[config.mk]
export PLATFORM = ihp-sg13g2
export DESIGN_NAME = pcileech_board_ctl
export DESIGN_NICKNAME = d
export VERILOG_FILES = /design/src/rtl/pcileech_board_pkg.sv /design/src/rtl/pcileech_debounce.sv /design/src/rtl/pcileech_board_ctl.sv
export SDC_FILE = /design/constraint.sdc
export NUM_CORES = 1
export LEC_CHECK = 0
export ABC_AREA = 1
export BUFFER_PORTS_ARGS = -buffer_cell sg13g2_buf_4
export CAP_MARGIN = 5
export CORE_MARGIN = 22
export CORE_UTILIZATION = 29
export DETAILED_ROUTE_END_ITERATION = 16
export SLEW_MARGIN = 25
export SYNTH_ARGS = -nofsm -noshare
export SYNTH_HDL_FRONTEND = slang
export SYNTH_SLANG_ARGS = --single-unit
export TNS_END_PERCENT = 20
[constraint.sdc]
create_clock -name clk -period 2.9 [get_ports clk]
set_input_delay 0.58 -clock clk [delete_from_list [all_inputs] [get_ports clk]]
set_output_delay 0.58 -clock clk [all_outputs]
set_load 0.01 [all_outputs]
[src/rtl/pcileech_board_pkg.sv]
// rtl/pcileech_board_pkg.sv - shared types and constants for the board control block
// Holds the reset-sequencer state encoding, the lower bounds applied to the
// timing parameters, and a small clamp helper used by the design files.
package pcileech_board_pkg;

    typedef enum logic [1:0] {
        S_RST       = 2'd0,
        S_SYS_HOLD  = 2'd1,
        S_PCIE_WAIT = 2'd2,
        S_RUN       = 2'd3
    } board_state_e;

    localparam int MIN_DEBOUNCE_CYCLES       = 2;
    localparam int MIN_LED_STRETCH_CYCLES    = 1;
    localparam int MIN_RST_HOLD_CYCLES       = 1;
    localparam int MIN_PCIE_RST_DELAY_CYCLES = 1;

    // Parameters below their minimum are raised to it rather than
    // producing zero-width counters or wrapped reload values.
    function automatic int clamp_min(input int value, input int floor_v);
        return (value < floor_v) ? floor_v : value;
    endfunction

endpackage

[src/rtl/pcileech_debounce.sv]
// rtl/pcileech_debounce.sv - two-flop synchronizer plus debounce for one active-low button
// Ports: clk/rst (async active-high), btn_n_i raw button (low = pressed),
// level_o debounced level (1 = pressed), press_o one-cycle pulse on 0->1.
module pcileech_debounce
    import pcileech_board_pkg::*;
#(
    parameter int DEBOUNCE_CYCLES = 1000000
) (
    input  logic clk,
    input  logic rst,
    input  logic btn_n_i,
    output logic level_o,
    output logic press_o
);

    localparam int DB    = clamp_min(DEBOUNCE_CYCLES, MIN_DEBOUNCE_CYCLES);
    localparam int CNT_W = $clog2(DB + 1);

    logic             sync1_q;
    logic             sync2_q;
    logic             level_q;
    logic             level_d;
    logic             press_q;
    logic [CNT_W-1:0] cnt_q;
    logic [CNT_W-1:0] cnt_d;
    logic             pressed_s;

    assign pressed_s = ~sync2_q;

    // Any sample that agrees with the current level restarts the run, so
    // only DB consecutive disagreeing samples can flip the level.
    always_comb begin
        level_d = level_q;
        cnt_d   = '0;
        if (pressed_s != level_q) begin
            if (cnt_q == CNT_W'(DB - 1)) begin
                level_d = ~level_q;
            end else begin
                cnt_d = cnt_q + CNT_W'(1);
            end
        end
    end

    always_ff @(posedge clk or posedge rst) begin
        if (rst) begin
            sync1_q <= 1'b1;
            sync2_q <= 1'b1;
            level_q <= 1'b0;
            cnt_q   <= '0;
            press_q <= 1'b0;
        end else begin
            sync1_q <= btn_n_i;
            sync2_q <= sync1_q;
            level_q <= level_d;
            cnt_q   <= cnt_d;
            press_q <= level_d & ~level_q;
        end
    end

    assign level_o = level_q;
    assign press_o = press_q;

endmodule

[src/rtl/pcileech_board_ctl.sv]
// rtl/pcileech_board_ctl.sv - buttons, activity LEDs and reset sequencing for the board
// Ports: clk/rst (async active-high), btn_n raw buttons, pcie_perst_n_in raw
// PERST#, led_act activity strobes, led_invert LED polarity; outputs
// btn_level/btn_press debounced buttons, sys_rst_out, pcie_rst_n_out, led_out.
// Button 0 is the soft-reset button feeding the sequencer.
module pcileech_board_ctl
    import pcileech_board_pkg::*;
#(
    parameter int NUM_BTN               = 2,
    parameter int NUM_LED               = 2,
    parameter int DEBOUNCE_CYCLES       = 1000000,
    parameter int LED_STRETCH_CYCLES    = 10000000,
    parameter int RST_HOLD_CYCLES       = 256,
    parameter int PCIE_RST_DELAY_CYCLES = 1024
) (
    input  logic               clk,
    input  logic               rst,
    input  logic [NUM_BTN-1:0] btn_n,
    input  logic               pcie_perst_n_in,
    input  logic [NUM_LED-1:0] led_act,
    input  logic               led_invert,
    output logic [NUM_BTN-1:0] btn_level,
    output logic [NUM_BTN-1:0] btn_press,
    output logic               sys_rst_out,
    output logic               pcie_rst_n_out,
    output logic [NUM_LED-1:0] led_out
);

    localparam int STRETCH = clamp_min(LED_STRETCH_CYCLES, MIN_LED_STRETCH_CYCLES);
    localparam int RH      = clamp_min(RST_HOLD_CYCLES, MIN_RST_HOLD_CYCLES);
    localparam int PD      = clamp_min(PCIE_RST_DELAY_CYCLES, MIN_PCIE_RST_DELAY_CYCLES);
    localparam int LED_W   = $clog2(STRETCH + 1);
    localparam int SEQ_MAX = (RH > PD) ? RH : PD;
    localparam int SEQ_W   = $clog2(SEQ_MAX + 1);

    for (genvar b = 0; b < NUM_BTN; b++) begin : g_btn
        pcileech_debounce #(
            .DEBOUNCE_CYCLES(DEBOUNCE_CYCLES)
        ) u_debounce (
            .clk    (clk),
            .rst    (rst),
            .btn_n_i(btn_n[b]),
            .level_o(btn_level[b]),
            .press_o(btn_press[b])
        );
    end

    // Activity LEDs: a strobe reloads the full on-time even mid-countdown.
    for (genvar l = 0; l < NUM_LED; l++) begin : g_led
        logic [LED_W-1:0] led_cnt_q;

        always_ff @(posedge clk or posedge rst) begin
            if (rst) begin
                led_cnt_q <= '0;
            end else if (led_act[l]) begin
                led_cnt_q <= LED_W'(STRETCH);
            end else if (led_cnt_q != '0) begin
                led_cnt_q <= led_cnt_q - LED_W'(1);
            end
        end

        assign led_out[l] = (led_cnt_q != '0) ^ led_invert;
    end

    logic perst_s1_q;
    logic perst_s2_q;

    always_ff @(posedge clk or posedge rst) begin
        if (rst) begin
            perst_s1_q <= 1'b1;
            perst_s2_q <= 1'b1;
        end else begin
            perst_s1_q <= pcie_perst_n_in;
            perst_s2_q <= perst_s1_q;
        end
    end

    board_state_e     state_q;
    board_state_e     state_d;
    logic [SEQ_W-1:0] seq_cnt_q;
    logic [SEQ_W-1:0] seq_cnt_d;
    logic             sys_rst_q;
    logic             sys_rst_d;

    always_ff @(posedge clk or posedge rst) begin
        if (rst) begin
            state_q   <= S_RST;
            seq_cnt_q <= '0;
            sys_rst_q <= 1'b1;
        end else begin
            state_q   <= state_d;
            seq_cnt_q <= seq_cnt_d;
            sys_rst_q <= sys_rst_d;
        end
    end

    always_comb begin
        state_d   = state_q;
        seq_cnt_d = seq_cnt_q;
        case (state_q)
            S_RST: begin
                state_d   = S_SYS_HOLD;
                seq_cnt_d = SEQ_W'(RH - 1);
            end
            S_SYS_HOLD: begin
                if (seq_cnt_q == '0) begin
                    state_d   = S_PCIE_WAIT;
                    seq_cnt_d = SEQ_W'(PD - 1);
                end else begin
                    seq_cnt_d = seq_cnt_q - SEQ_W'(1);
                end
            end
            S_PCIE_WAIT: begin
                if (seq_cnt_q == '0) begin
                    state_d = S_RUN;
                end else begin
                    seq_cnt_d = seq_cnt_q - SEQ_W'(1);
                end
            end
            S_RUN: begin
                state_d = S_RUN;
            end
            default: begin
                state_d = S_RST;
            end
        endcase
        // Soft reset overrides any expiry happening in the same cycle.
        if (state_q != S_RST && btn_press[0]) begin
            state_d   = S_SYS_HOLD;
            seq_cnt_d = SEQ_W'(RH - 1);
        end
    end

    // sys_rst is registered from the next state so it tracks the FSM
    // without a one-cycle lag.
    always_comb begin
        sys_rst_d      = (state_d == S_RST) || (state_d == S_SYS_HOLD);
        pcie_rst_n_out = (state_q == S_RUN) && perst_s2_q;
    end

    assign sys_rst_out = sys_rst_q;

endmodule

==> results.sh, run 1 <==
export IMPL_min_path_type="flop to flop"
export IMPL_syn_area_per_cell_sq_um=16.6
export IMPL_rsz0062_at_grt="true"
export IMPL_clockRootBuffer="buf_8"
export IMPL_drive_gt1_frac=0.0974
export IMPL_core_sq_mm=0.0316
export IMPL_cp_num_buf_inv=1
export IMPL_startpoint_type="flop"
export IMPL_boundaryPins=16
export IMPL_ant_nets=0
export IMPL_seqPwrFrac=0.609
export IMPL_r2r_start="g_led[1].led_cnt_q[0]$_DFFE_PP0P_"
export IMPL_clock_sinks=112
export IMPL_path_class="flop to output port"
export IMPL_metal4WireLength_um=171
export IMPL_hold_viol_final=0
export IMPL_violations="max-fanout violations"
export IMPL_outcome="finished, violations left"
export IMPL_dr_pass1_iters=4
export IMPL_synth_fp_nets=564
export IMPL_setup_viol_count_final=0
export IMPL_ys_top_cells_by_count="dfrbpq_1, inv_1, nor3_1"
export IMPL_synth_cells=556
export IMPL_timing_critical_path_arrival_ps=2150
export IMPL_power_density_mw_per_mm2=337
export IMPL_cts_buffer_depth=2
export IMPL_cp_required_ps=2320
export IMPL_wl_per_cell_um=20.0
export IMPL_max_freq_mhz=367
export IMPL_critPathMaxStageDelay_ps=200
export IMPL_worstSetupEndpointType="output port"
export IMPL_grt_first_pass_wirelength_um=20500
export IMPL_intPower_mw=3.00
export IMPL_num_rows=47
export IMPL_htree_levels=4
export IMPL_grt_overflow=0
export IMPL_finClkSkew_ps=4.24
export IMPL_drt_metal2_wl_um=6470
export IMPL_p_sw_frac=0.146
export IMPL_cp_startpoint="g_led[0].led_cnt_q[0]$_DFFE_PP0P_"
export IMPL_p_clk_frac=0.352
export IMPL_hp_start="g_btn[1].u_debounce.sync1_q$_DFF_PP1_"
export IMPL_switching_power_uw=514
export IMPL_area_delta_synth_final_pct=12.8
export IMPL_path_common_cell="nand3_1"
export IMPL_path_delay_family="simple AND/OR/NAND/NOR gates"
export IMPL_vias_per_cell=5.82
export IMPL_total_power_mw=3.52
export IMPL_reg2reg_depth=18
export IMPL_grt_pass1_vias=3688
export IMPL_drt_total_wl_um=12300
export IMPL_slew_viol_final=0
export IMPL_io_buffer_count=15
export IMPL_worst_path_max_delay_cell="dfrbpq_1"
export IMPL_dr_wl_metal3_um=5680
export IMPL_dieArea_sq_mm=0.0495
export IMPL_syn_cell_area_sq_mm=0.00924
export IMPL_nFillCells=2043
export IMPL_drv_fanout=1
export IMPL_synth_seq_cells=112
export IMPL_worstMarginPinSlew_ps=265
export IMPL_drc=0
export IMPL_ys_types=27
export IMPL_fin_crit_sh=0.941
export IMPL_p_leak_nw=1380
export IMPL_num_antenna_cells=0
export IMPL_ys_warnings_count=1
export IMPL_worstHoldPathCells=0
export IMPL_ys_flop_type="dfrbpq_1"
export IMPL_tritoncts="built"
export IMPL_ys_seq_area_frac=0.594
export IMPL_dp_hpwl_um=9210
export IMPL_antenna_found_initial=0
export IMPL_cp_cell_sequence="nor2_2 > nand3_1 > nor3_2 > nand3_1 > nor3_2 > nand3_1 > nor3_2 > nand3_1 > nor2_2 > nand2_2 > xor2_1 > buf_4"
export IMPL_hold_buffers=0
export IMPL_insertion_delay_ps=300
export IMPL_relSlewSlack=0.894
export IMPL_synth_most_common_cell="dfrbpq_1"
export IMPL_drt_iter0_drc=86
export IMPL_path_clk_slew_ps=30
export IMPL_dieHeight_um=223
export IMPL_fin_nets=626
export IMPL_pwr_share_comb=0.039
export IMPL_synth_top_area_cell="dfrbpq_1"
export IMPL_synth_area_leaders="dfrbpq_1, nor3_1, nor2_1, inv_1, nand2_1"
export IMPL_grt_max_degree=17
export IMPL_peakVddDrop_mv=4.68
export IMPL_initial_core_util=0.292
export IMPL_cp_depth=12
export IMPL_max_cap_viol_count=0
export IMPL_taps=0
export IMPL_num_vias=3586
export IMPL_gp_congestion=0.471
export IMPL_fp_dieW_um=223
export IMPL_fin_crit_ps=2730
export IMPL_cts_buffers=17
export IMPL_synth_top_area_share=0.594
export IMPL_grt_usage=0.0351
export IMPL_final_util=0.329
export IMPL_path_max_fanout=4
==> power by group through the flow <==
stage	Sequential (mW)	Clock, mW	Combinational [mW]
final	2.14	1.24	0.138
after global routing	2.14	1.32	0.154
after CTS	2.14	1.27	0.135
after detailed placement	2.16	0	0.132
after global placement	2.16	0	0.132
after floorplan	2.16	0	0.0983
==> cells by family after synthesis <==
logic type	after synthesis	share of synthesized area
compound gates	61	0.0610
xor+xnor	24	0.0377
buf+inv	92	0.0577
flops	112	0.594
simple gates	267	0.250
==> cell usage in the layout, fill, tap and decap left out, types with 8 or more instances in the layout <==
cell	n
inv_1	77
dfrbpq_1	112
buf_1	39
xor2_1	8
buf_4	15
nand3_1	16
a21oi_1	33
nor3_1	72
o21ai_1	23
nand2_2	8
nor2_1	69
nand2_1	53
buf_16	16
and2_1	8
nand2b_1	10
xnor2_1	16
nor3_2	8
==> flip-flops by register name, summed over array words and instances, names as in the netlist <==
name	cells
g_led.led_cnt_q	48
g_btn.u_debounce.cnt_q	40
seq_cnt_q	11
g_btn.u_debounce.level_o	2
g_btn.u_debounce.press_o	2
g_btn.u_debounce.sync1_q	2
g_btn.u_debounce.sync2_q	2
state_q	2
perst_s1_q	1
perst_s2_q	1
sys_rst_out	1
==> metal layers <==
layer | vias to the layer above | track usage | part of all wire
Metal1 | 2010 | - | -
Metal2 | 1547 | 0.0808 | 0.52
Metal3 | 29 | 0.0614 | 0.46
Metal4 | 0 | 0 | 0.014
Metal5 | - | 0 | 0
==> metrics by stage <==
| stage | setup slack [ps] | setup TNS [ps] | hold WS (ps) | cells | instance area (sq um) |
|---|---|---|---|---|---|
| after floorplan | 190 | 0 | 184 | 556 | 9240 |
| after global placement | 476 | 0 | 190 | 587 | 9580 |
| after detailed placement | 373 | 0 | 187 | 587 | 9580 |
| after CTS | 39.9 | 0 | 195 | 604 | 10300 |
| after global routing | -41.6 | -41.6 | 200 | 616 | 10400 |
| final | 172 | 0 | 193 | 616 | 10400 |
==> worst register-to-register path, stage by stage (launching register included) <==
cell and delay, ps:
dfrbpq_1 200, nor2_2 100, nand2_2 100, nor4_2 220, nand2b_2 100, nor2_2 90, nand2_2 100, nor3_2 170
nand2_2 100, nor2_2 100, nand2_2 90, inv_1 50, nand2_1 60, inv_2 50, nand2_2 60, buf_1 70
inv_1 60, buf_1 180, nor3_1 80
==> timing repair <==
action	CTS	global route
endpoints found under the setup margin	0	2
setup buffers	0	12
resized for setup	0	2
endpoints found under the hold margin	0	0
==> area by class of cell <==
type / instances / area, sq um / share of cell area
Clock buffer: 17 / 749 / 0.0719
Sequential cell: 112 / 5490 / 0.526
Multi-Input combinational cell: 352 / 3230 / 0.310
Inverter: 79 / 437 / 0.0420
Timing Repair Buffer: 56 / 519 / 0.0498
==> path summary, 6_finish.rpt <==
check | to | slack, ps
min in group asynchronous | g_btn[1].u_debounce.cnt_q[8]$_DFF_PP0_ | 640
setup reg to reg | g_led[1].led_cnt_q[8]$_DFFE_PP0P_ | 780
hold / removal | g_btn[1].u_debounce.sync2_q$_DFF_PP1_ | 190
max in group asynchronous | g_led[1].led_cnt_q[3]$_DFFE_PP0P_ | 1600
hold reg to reg | g_btn[1].u_debounce.sync2_q$_DFF_PP1_ | 190
setup / recovery | led_out[0] | 170
(Power assumes the default switching activity.)
==> run 2, diff against run 1 <==
Settings changed: PLACE_DENSITY set to 0.53, REMOVE_ABC_BUFFERS set to 1.
Clock period 2.9 ns to 3.4 ns, I/O delays scaled along.
==> run 2 against run 1 <==
Final cell count decreased by 2.4%. Routed wire length increased by 4.7%. Total power decreased by 15%. Sequential share of layout area increased by 0.61 points. Largest cell class unchanged. Non-clock buffer count decreased by 15. The flow still finishes with violations (max-fanout violations). Utilization decreased by 0.38 points. Critical path depth unchanged. First-iteration DRC count increased by 14%. Die area unchanged. Largest power group unchanged. Clock skew about the same. Count of clock-buffer cells in the layout unchanged.
==> results.sh, run 2 (synthesis results as in run 1) <==
export IMPL_largest_reg_flops=48
export IMPL_setup_viol_count_final=0
export IMPL_drive_gt1_frac=0.0932
export IMPL_switching_power_uw=439
export IMPL_seqPwrFrac=0.609
export IMPL_grt_max_degree=17
export IMPL_startpoint_type="flop"
export IMPL_place_ws_ps=783
export IMPL_num_rows=47
export IMPL_final_common_cell="dfrbpq_1"
export IMPL_ant_nets=0
export IMPL_min_path_type="flop to flop"
export IMPL_final_util=0.326
export IMPL_grt_use_metal3=0.0535
export IMPL_drv_fanout=1
export IMPL_tns_ps=0
export IMPL_worstMarginPinSlew_ps=321
export IMPL_drt_total_wl_um=12900
export IMPL_p_leak_nw=1390
export IMPL_tritoncts="built"
export IMPL_num_vias=3613
export IMPL_max_cap_viol_count=0
export IMPL_grt_overflow=0
export IMPL_taps=0
export IMPL_slew_viol_final=0
export IMPL_p_clk_frac=0.354
export IMPL_wl_per_cell_um=21.5
export IMPL_timing_critical_path_arrival_ps=2240
export IMPL_fin_crit_ps=2920
export IMPL_fp_dieW_um=223
export IMPL_path_max_fanout=4
export IMPL_fin_nets=611
export IMPL_antenna_found_initial=0
export IMPL_grt_usage=0.0373
export IMPL_peakVddDrop_mv=6.05
export IMPL_relSlewSlack=0.872
export IMPL_finClkSkew_ps=4.39
export IMPL_num_antenna_cells=0
export IMPL_violations="max-fanout violations"
export IMPL_cts_setup_buffers=0
export IMPL_grt_busiest_layer="Metal2"
export IMPL_core_sq_mm=0.0316
export IMPL_power_density_mw_per_mm2=291
export IMPL_worstSetupEndpointType="output port"
export IMPL_intPower_mw=2.56
export IMPL_outcome="finished, violations left"
export IMPL_clockRootBuffer="buf_8"
export IMPL_grt_first_pass_wirelength_um=21800
export IMPL_cts_buffers=17
export IMPL_whs_ps=191
export IMPL_vias_per_cell=6.01
export IMPL_path_class="flop to output port"
export IMPL_dieArea_sq_mm=0.0495
export IMPL_reg2reg_depth=17
export IMPL_top_regs="g_led.led_cnt_q: 48 flops, g_btn.u_debounce.cnt_q: 40 flops, seq_cnt_q: 11 flops"
export IMPL_cts_resized=0
export IMPL_gr_usage_metal2=0.101
export IMPL_gp_congestion=0.461
export IMPL_final_cell_mix="dfrbpq_1, inv_1, nor3_1"
export IMPL_rsz0062_at_grt="false"
export IMPL_path_clk_slew_ps=30
export IMPL_gr_usage_metal4=0
export IMPL_dp_hpwl_um=9740
export IMPL_drt_iter0_drc=98
export IMPL_cts_buffer_depth=2
export IMPL_boundaryPins=16
export IMPL_layout_setup_ws_ps=483
export IMPL_worst_path_max_delay_cell="nand3_1"
export IMPL_hold_viol_final=0
export IMPL_hold_buffers=0
export IMPL_nFillCells=2022
export IMPL_dieHeight_um=223
export IMPL_area_delta_synth_final_pct=11.5
export IMPL_cp_required_ps=2720
export IMPL_initial_core_util=0.292
export IMPL_path_common_cell="nand3_1"
export IMPL_fin_crit_sh=0.858
export IMPL_insertion_delay_ps=290
export IMPL_worstHoldPathCells=0
export IMPL_drc=0
export IMPL_dr_pass1_iters=4
export IMPL_pwr_share_comb=0.037
export IMPL_io_buffer_count=15
export IMPL_clock_sinks=112
export IMPL_critPathMaxStageDelay_ps=220
export IMPL_regMostFlops="g_led.led_cnt_q"
export IMPL_max_freq_mhz=343
export IMPL_grt_pass1_vias=3762
export IMPL_htree_levels=4
export IMPL_cp_cell_sequence="nor2_2 > nand3_1 > nor3_2 > nand3_1 > nor3_2 > nand3_1 > nor3_2 > nand3_1 > nor2_2 > nand2_2 > xor2_1 > buf_4"
export IMPL_p_sw_frac=0.147
run 2: cell types whose count changed in the layout (fill, tap and decap cells not counted), sizes merged:
cell | before | now
buf | 73 | 58
run 2: stage by stage:
step / std cells / power, mW / cell area (sq um)
2_1_floorplan: 543 / 1.92 / 9150
3_3_place_gp: 584 / 1.95 / 9550
3_5_place_dp: 584 / 1.95 / 9550
4_1_cts: 601 / 3.02 / 10300
5_1_grt: 601 / 3.08 / 10300
6_report: 601 / 3.00 / 10300
run 2: power groups by stage:
stage | clock [mW] | sequential [mW] | combinational (mW)
4_1_cts | 1.08 | 1.82 | 0.113
6_report | 1.06 | 1.82 | 0.111
3_3_place_gp | 0 | 1.84 | 0.111
5_1_grt | 1.12 | 1.83 | 0.124
3_5_place_dp | 0 | 1.84 | 0.112
2_1_floorplan | 0 | 1.84 | 0.0799
run 2: critical path: cells and delay by family, from the launching register on:
family        cells  cell delay, ps
simple gates     10            1530
flops             1             200
xor+xnor          1             130
buf+inv           1              90
run 2: area by class of cell:
| cell class | count | area (sq um) | area share |
|---|---|---|---|
| sequential | 112 | 5490 | 0.533 |
| multi-input combinational | 352 | 3220 | 0.313 |
| clock buffer | 17 | 749 | 0.0727 |
| inverter | 79 | 437 | 0.0424 |
| timing repair buffer | 41 | 406 | 0.0395 |
run 2: path summary, 6_finish.rpt:
path,start,endpoint,slack [ps]
worst max-delay path,g_led[0].led_cnt_q[0]$_DFFE_PP0P_,led_out[0],480
worst min-delay path,perst_s1_q$_DFF_PP1_,perst_s2_q$_DFF_PP1_,190
worst max register to register,g_led[1].led_cnt_q[0]$_DFFE_PP0P_,g_led[1].led_cnt_q[5]$_DFFE_PP0P_,1200
worst min register to register,perst_s1_q$_DFF_PP1_,perst_s2_q$_DFF_PP1_,190
max in group asynchronous,rst,g_btn[1].u_debounce.cnt_q[14]$_DFF_PP0_,1790
min in group asynchronous,rst,perst_s1_q$_DFF_PP1_,750
run 2: metal layers:
| layer | share of wire | wire length (um) |
|---|---|---|
| Metal4 | 0.0056 | 72 |
| Metal2 | 0.60 | 7700 |
| Metal3 | 0.40 | 5120 |
| Metal5 | 0 | 0 |
